--- src/rtl/debug_trace_buffer.sv ---
// debug_trace_buffer
//   Captures a per-cycle snapshot of the pipeline stage PCs and valids into a
//   circular trace memory. After arm the buffer records every cycle. A trigger
//   marks the trigger entry, and POST_TRIGGER more entries follow it. The
//   retained entries are then read out oldest-first through a valid/ready port.
//
// State table
//   state | meaning
//   IDLE  | waiting for arm; trigger and rdReady are ignored
//   ARMED | recording every cycle, waiting for trigger
//   POST  | recording the entries that follow the trigger
//   DONE  | capture frozen; entries are presented oldest-first on rdData
//
// Ports
//   clk, rst      single clock, asynchronous active-high reset
//   stageValid    per-stage valid bits (bit i = stage i)
//   stagePC       packed per-stage PCs (stage i at [i*PC_WIDTH +: PC_WIDTH])
//   arm           start a new capture (honoured only in IDLE)
//   trigger       trigger event (honoured only in ARMED)
//   clear         synchronous abort to IDLE, highest priority
//   rdReady       consumer accepts the entry on rdData
//   rdValid       rdData holds an unread entry
//   rdData        entry {stageValid, stagePC}
//   rdLast        rdData is the final entry of this capture
//   state         IDLE=0, ARMED=1, POST=2, DONE=3
//   wrapped       more than DEPTH entries were written; the oldest were lost
module debug_trace_buffer #(
  parameter int NUM_STAGES   = 5,
  parameter int PC_WIDTH     = 32,
  parameter int DEPTH        = 16,
  parameter int POST_TRIGGER = 8
) (
  input  logic                                 clk,
  input  logic                                 rst,
  input  logic [NUM_STAGES-1:0]                stageValid,
  input  logic [NUM_STAGES*PC_WIDTH-1:0]       stagePC,
  input  logic                                 arm,
  input  logic                                 trigger,
  input  logic                                 clear,
  input  logic                                 rdReady,
  output logic                                 rdValid,
  output logic [NUM_STAGES*(PC_WIDTH+1)-1:0]   rdData,
  output logic                                 rdLast,
  output logic [1:0]                           state,
  output logic                                 wrapped
);

  localparam int ENTRY_W = NUM_STAGES * (PC_WIDTH + 1);
  localparam int PTR_W   = (DEPTH > 1) ? $clog2(DEPTH) : 1;
  localparam int CNT_W   = PTR_W + 1;
  localparam logic [CNT_W-1:0] FULL      = CNT_W'(DEPTH);
  localparam logic [PTR_W-1:0] POST_INIT = PTR_W'(POST_TRIGGER);

  typedef enum logic [1:0] {
    S_IDLE  = 2'd0,
    S_ARMED = 2'd1,
    S_POST  = 2'd2,
    S_DONE  = 2'd3
  } state_t;

  state_t               r_state;
  state_t               w_state_nxt;
  logic [ENTRY_W-1:0]   r_mem [DEPTH];
  logic [PTR_W-1:0]     r_wr_ptr;
  logic [PTR_W-1:0]     r_rd_ptr;
  // Entries held while capturing; in DONE it counts the entries not yet read.
  logic [CNT_W-1:0]     r_count;
  logic [PTR_W-1:0]     r_remaining;
  logic                 r_wrapped;

  logic                 w_write;
  logic                 w_xfer;
  logic                 w_start;
  logic [CNT_W-1:0]     w_count_nxt;

  assign w_write     = ((r_state == S_ARMED) || (r_state == S_POST)) && !clear;
  assign w_xfer      = (r_state == S_DONE) && (r_count != '0) && rdReady && !clear;
  assign w_start     = (r_state == S_IDLE) && arm && !clear;
  assign w_count_nxt = (r_count == FULL) ? FULL : r_count + CNT_W'(1);

  // State register
  always_ff @(posedge clk or posedge rst) begin
    if (rst) begin
      r_state <= S_IDLE;
    end else begin
      r_state <= w_state_nxt;
    end
  end

  // Next-state logic
  always_comb begin
    w_state_nxt = r_state;
    if (clear) begin
      w_state_nxt = S_IDLE;
    end else begin
      case (r_state)
        S_IDLE: begin
          if (arm) w_state_nxt = S_ARMED;
        end
        S_ARMED: begin
          if (trigger) w_state_nxt = (POST_TRIGGER == 0) ? S_DONE : S_POST;
        end
        S_POST: begin
          // This cycle's write takes remaining from 1 to 0.
          if (r_remaining == PTR_W'(1)) w_state_nxt = S_DONE;
        end
        S_DONE: begin
          if (w_xfer && (r_count == CNT_W'(1))) w_state_nxt = S_IDLE;
        end
        default: w_state_nxt = S_IDLE;
      endcase
    end
  end

  // Outputs
  always_comb begin
    state   = r_state;
    wrapped = r_wrapped;
    rdValid = (r_state == S_DONE) && (r_count != '0);
    rdLast  = (r_state == S_DONE) && (r_count == CNT_W'(1));
    rdData  = r_mem[r_rd_ptr];
  end

  // Trace memory has no reset; its contents are only observed through rdData
  // while rdValid is high.
  always_ff @(posedge clk) begin
    if (w_write) begin
      r_mem[r_wr_ptr] <= {stageValid, stagePC};
    end
  end

  // Pointers, counters and the wrapped flag
  always_ff @(posedge clk or posedge rst) begin
    if (rst) begin
      r_wr_ptr    <= '0;
      r_rd_ptr    <= '0;
      r_count     <= '0;
      r_remaining <= '0;
      r_wrapped   <= 1'b0;
    end else begin
      if (w_start) begin
        r_wr_ptr    <= '0;
        r_count     <= '0;
        r_remaining <= '0;
        r_wrapped   <= 1'b0;
      end
      if (w_write) begin
        r_wr_ptr <= r_wr_ptr + PTR_W'(1);
        r_count  <= w_count_nxt;
        if (r_count == FULL) r_wrapped <= 1'b1;
        if (r_state == S_ARMED) begin
          r_remaining <= POST_INIT;
        end else begin
          r_remaining <= r_remaining - PTR_W'(1);
        end
        // Oldest retained entry is (wrPtr - count) after this final write.
        // DEPTH is a power of two, so the subtraction wraps for free, and
        // a full buffer (count == DEPTH) truncates to 0.
        if (w_state_nxt == S_DONE) begin
          r_rd_ptr <= r_wr_ptr + PTR_W'(1) - w_count_nxt[PTR_W-1:0];
        end
      end
      if (w_xfer) begin
        r_rd_ptr <= r_rd_ptr + PTR_W'(1);
        r_count  <= r_count - CNT_W'(1);
      end
    end
  end

endmodule

--- config.mk ---
export PLATFORM = asap7
export DESIGN_NAME = debug_trace_buffer
export DESIGN_NICKNAME = d
export VERILOG_FILES = /design/src/rtl/debug_trace_buffer.sv
export SDC_FILE = /design/constraint.sdc
export NUM_CORES = 2
export LEC_CHECK = 0
export ABC_CLOCK_PERIOD_IN_PS = 355
export BUFFER_PORTS_ARGS = -buffer_cell BUFx2_ASAP7_75t_R
export CORE_MARGIN = 1
export CORE_UTILIZATION = 50
export CORNER = BC
export DETAILED_ROUTE_END_ITERATION = 10
export PLACE_DENSITY = 0.68
export SLEW_MARGIN = 20
export SYNTH_ARGS = -nofsm -noshare
export SYNTH_HDL_FRONTEND = slang
export SYNTH_SLANG_ARGS = --single-unit
--- constraint.sdc ---
# times in ps, capacitances in fF
create_clock -name clk -period 355 [get_ports clk]
set_clock_uncertainty 15 [all_clocks]
set_input_delay 71 -clock clk [delete_from_list [all_inputs] [get_ports clk]]
set_output_delay 71 -clock clk [all_outputs]
set_load 0.5 [all_outputs]
==> flow_metrics.tcl <==
set metrics [dict create \
    initial_utilization_pct 50.3 \
    p_total_mw 45.4 \
    worstPathCellList "BUFx6f -> BUFx3 -> AND2x6 -> BUFx10 -> AO21x1 -> AO221x1 -> AND3x1 -> NOR2x1 -> BUFx2" \
    drc 0 \
    num_antenna_cells 0 \
    tightest_slew_ps 189 \
    top_usage_layer "M2" \
    clock_latency_ps 100 \
    boundaryPins 341 \
    totalWireLength_um 41900 \
    clockBufferDepth 4 \
    yosys.area.top_type "DFFHQNx1" \
    portBuffers 340 \
    areaGrowthSynthToFinish_pct 10.0 \
    cp.required_ps 269 \
    rrSetupSlack_ps 18 \
    grt_use_m3_pct 27.9 \
    syn_inst 12500 \
    yosysUniqueCellTypes 36 \
    whs_path_depth 4 \
    synth-seq-cells 2660 \
    r2r_start "state[0]$_DFF_PP0_" \
    clock_sinks 2660 \
    m4_usage_pct 2.86 \
    routedWlPerCell_um 3.04 \
    hold_start "stagePC[54]" \
    synthTopCellsByArea "DFFHQNx1, AO21x1, NOR2x1" \
    track_usage_pct 13.4 \
    hold_path.class "in2reg" \
    status "finished, violations left" \
    numCtsBuffers 144 \
    avgViaCountPerCell 8.55 \
    grt_first_pass_wirelength_um 61100 \
    crit_type "reg2out" \
    start_kind "flip-flop" \
    min_to "r_mem[15][54]$_DFFE_PP_" \
    cts_tree "built" \
    synth_commonest_cells "AO21x1, DFFHQNx1, NOR2x1, BUFx2, AND2x2" \
    r2r-end "r_mem[0][33]$_DFFE_PP_" \
    cts_root_buffer "BUFx16f" \
    synth.most_common_cell "AO21x1" \
    hold_viol 0 \
    swShare_pct 30.8 \
    grt_max_degree 94 \
    fin_crit_ps 452 \
    drv_slew 0 \
    yosysSeqAreaShare_pct 46.6 \
    power_frac_seq_pct 38.6 \
    power_density_mw_per_mm2 24700 \
    ir_drop_mv 9.76 \
    die_w_um 59.8 \
    synthArstFlopShare_pct 0.752 \
    p_clk_share_pct 23.1 \
    yosysWarnings 1 \
    grt_use_m2_pct 32.8 \
    fmax_ghz 2.21 \
    drive_gt1_share_pct 22.4 \
    reg2reg_depth 8 \
    dp_slack_ps 13.7 \
    cp-end-kind "primary output" \
    max-slew-margin-rel_pct 41.0 \
    p_sw_mw 14.0 \
    hold_ws_ps 18.9 \
    internal_power_mw 31.4 \
    dr.pass1.iters 5 \
    p_comb_share_pct 38.3 \
    h-tree-depth 4 \
    worst_ep_arrival_time_ps 366 \
    period_share_pct 127 \
    avgSynthCellArea_sq_um 0.134 \
    chipHeight_um 59.8 \
    via_count 118000 \
    fillers 15800 \
    ys.flop_type "DFFHQNx1" \
    timing.setup.tns_ps -12989 \
    max-cap-violations 0 \
    clk_pin_slew_ps 16 \
    setup_ws_ps -97.1 \
    rows 213 \
    yosysTopAreaCellShare_pct 46.1 \
    layout.nets 13200 \
    gp_congestion 0.569 \
    grt_pass1_vias 105000 \
    leakagePower_nw 1180 \
    rsz0062_at_grt "true" \
    netlist_area_sq_mm 0.00167 \
    drt_iter0_drc 3305 \
    ant_nets 0 \
    finalSetupViolCount 165 \
    worst_path_max_delay_cell "DFFASRHQNx1" \
    grt_overflow_total 0 \
    hpwl_um 25600 \
    cpPeakStageDelay_ps 46 \
    worst-path-max-fanout 38 \
    violations "negative setup slack" \
    coreArea_sq_mm 0.00332 \
    fp.dieArea_sq_mm 0.00357 \
]
## cell type report
type	count	area [sq um]	area share, %
flip-flops and latches	2660	777	42.3
clock inverters	34	4.97	0.271
inverters	23	1.28	0.0699
repair buffers	1636	156	8.50
tie cells	20	0.875	0.0476
well taps	641	18.7	1.02
clock buffers	223	74.8	4.07
multi-input cells	8545	802	43.7
## power groups by stage
stage	Sequential [mW]	Combinational [mW]	Clock, mW
after global routing	17.7	18.1	10.8
after floorplan	17.7	12.9	0
after detailed placement	17.9	15.9	0
after global placement	17.9	15.8	0
final	17.5	17.4	10.5
after CTS	17.5	16.9	10.5
## metal layers
| metal | wire length [um] | part of all wire, % | vias to the layer above |
|---|---|---|---|
| M1 | - | - | 43800 |
| M2 | 15700 | 38 | 65600 |
| M3 | 20300 | 49 | 7919 |
| M4 | 5020 | 12 | 625 |
| M5 | 757 | 1.8 | 2 |
| M6 | 3 | 0.0072 | 0 |
| M7 | 0 | 0 | - |
## worst max-delay path: cells and delay by family (launching register included)
kind	cells	cell delay, ps
flops	1	46
compound gates	2	53
buf+inv	4	76
simple gates	3	48
## logic make-up (layout without fill, tap and decap cells)
group | after synthesis | count (layout) | share of synthesized area, %
xor gates and xnor gates | 10 | 10 | 0.0970
adders and majority gates | 2 | 2 | 0.0245
and+or+nand+nor | 3866 | 3870 | 20.4
DFF | 2660 | 2660 | 46.6
buffers and inverters | 1261 | 1916 | 5.79
AOI/OAI and AO/OA | 4663 | 4663 | 27.1
other | 1 | 20 | 0.00262
## repair_timing
action | 4_1_cts | 5_1_grt
cloned | 14 | 20
gates resized for setup | 188 | 139
hold endpoints to repair | 2669 | 0
pin swaps | 53 | 70
setup endpoints to repair | 167 | 167
hold buffers | 676 | 0
setup buffers | 20 | 24
## worst max path at each step
stage / depth (start not counted) / slack (ps) / endpoint / start
CTS: 9 / -92 / rdData[128] / r_rd_ptr[1]$_DFFE_PP0P_
detailed placement: 9 / 14 / rdData[67] / r_rd_ptr[1]$_DFFE_PP0P_
floorplan: 12 / 58 / r_rd_ptr[3]$_DFFE_PP0P_ / r_count[1]$_DFFE_PP0P_
finish: 9 / -97 / rdData[67] / r_rd_ptr[1]$_DFFE_PP0P_
global route: 9 / -110 / rdData[67] / r_rd_ptr[1]$_DFFE_PP0P_
global placement: 7 / 16 / rdData[86] / r_rd_ptr[0]$_DFFE_PP0P_
## flip-flops by register name, summed over array words and instances (netlist names)
| register | count |
|---|---|
| r_rd_ptr | 4 |
| state | 2 |
| r_mem | 2640 |
| r_count | 5 |
| r_remaining | 4 |
| r_wr_ptr | 4 |
| wrapped | 1 |
## stage by stage
stage               util (%)  instances  area (sq um)
floorplan                  -      12500          1670
global placement        50.7      12800          1680
detailed placement      50.7      12800          1680
CTS                     55.0      13700          1830
global route            55.3      13800          1840
finish                  55.3      13800          1840
## cell usage in the layout, fill, tap and decap left out, drive strengths merged, types with 2 or more instances in the layout
| master | n |
|---|---|
| AND2 | 670 |
| AND3 | 337 |
| AND4 | 7 |
| AND5 | 11 |
| AO21 | 3637 |
| AO221 | 662 |
| AO32 | 3 |
| AOI21 | 6 |
| BUF | 1859 |
| CKINVDC | 6 |
| DFFASRHQN | 20 |
| DFFHQN | 2640 |
| FA | 2 |
| INV | 51 |
| NAND2 | 338 |
| NOR2 | 2487 |
| OA21 | 335 |
| OA211 | 7 |
| OAI21 | 8 |
| OAI22 | 2 |
| OR2 | 6 |
| OR3 | 10 |
| OR5 | 2 |
| TIEHI | 20 |
| XNOR2 | 9 |
No activity file was read; power rests on OpenSTA's default activity.
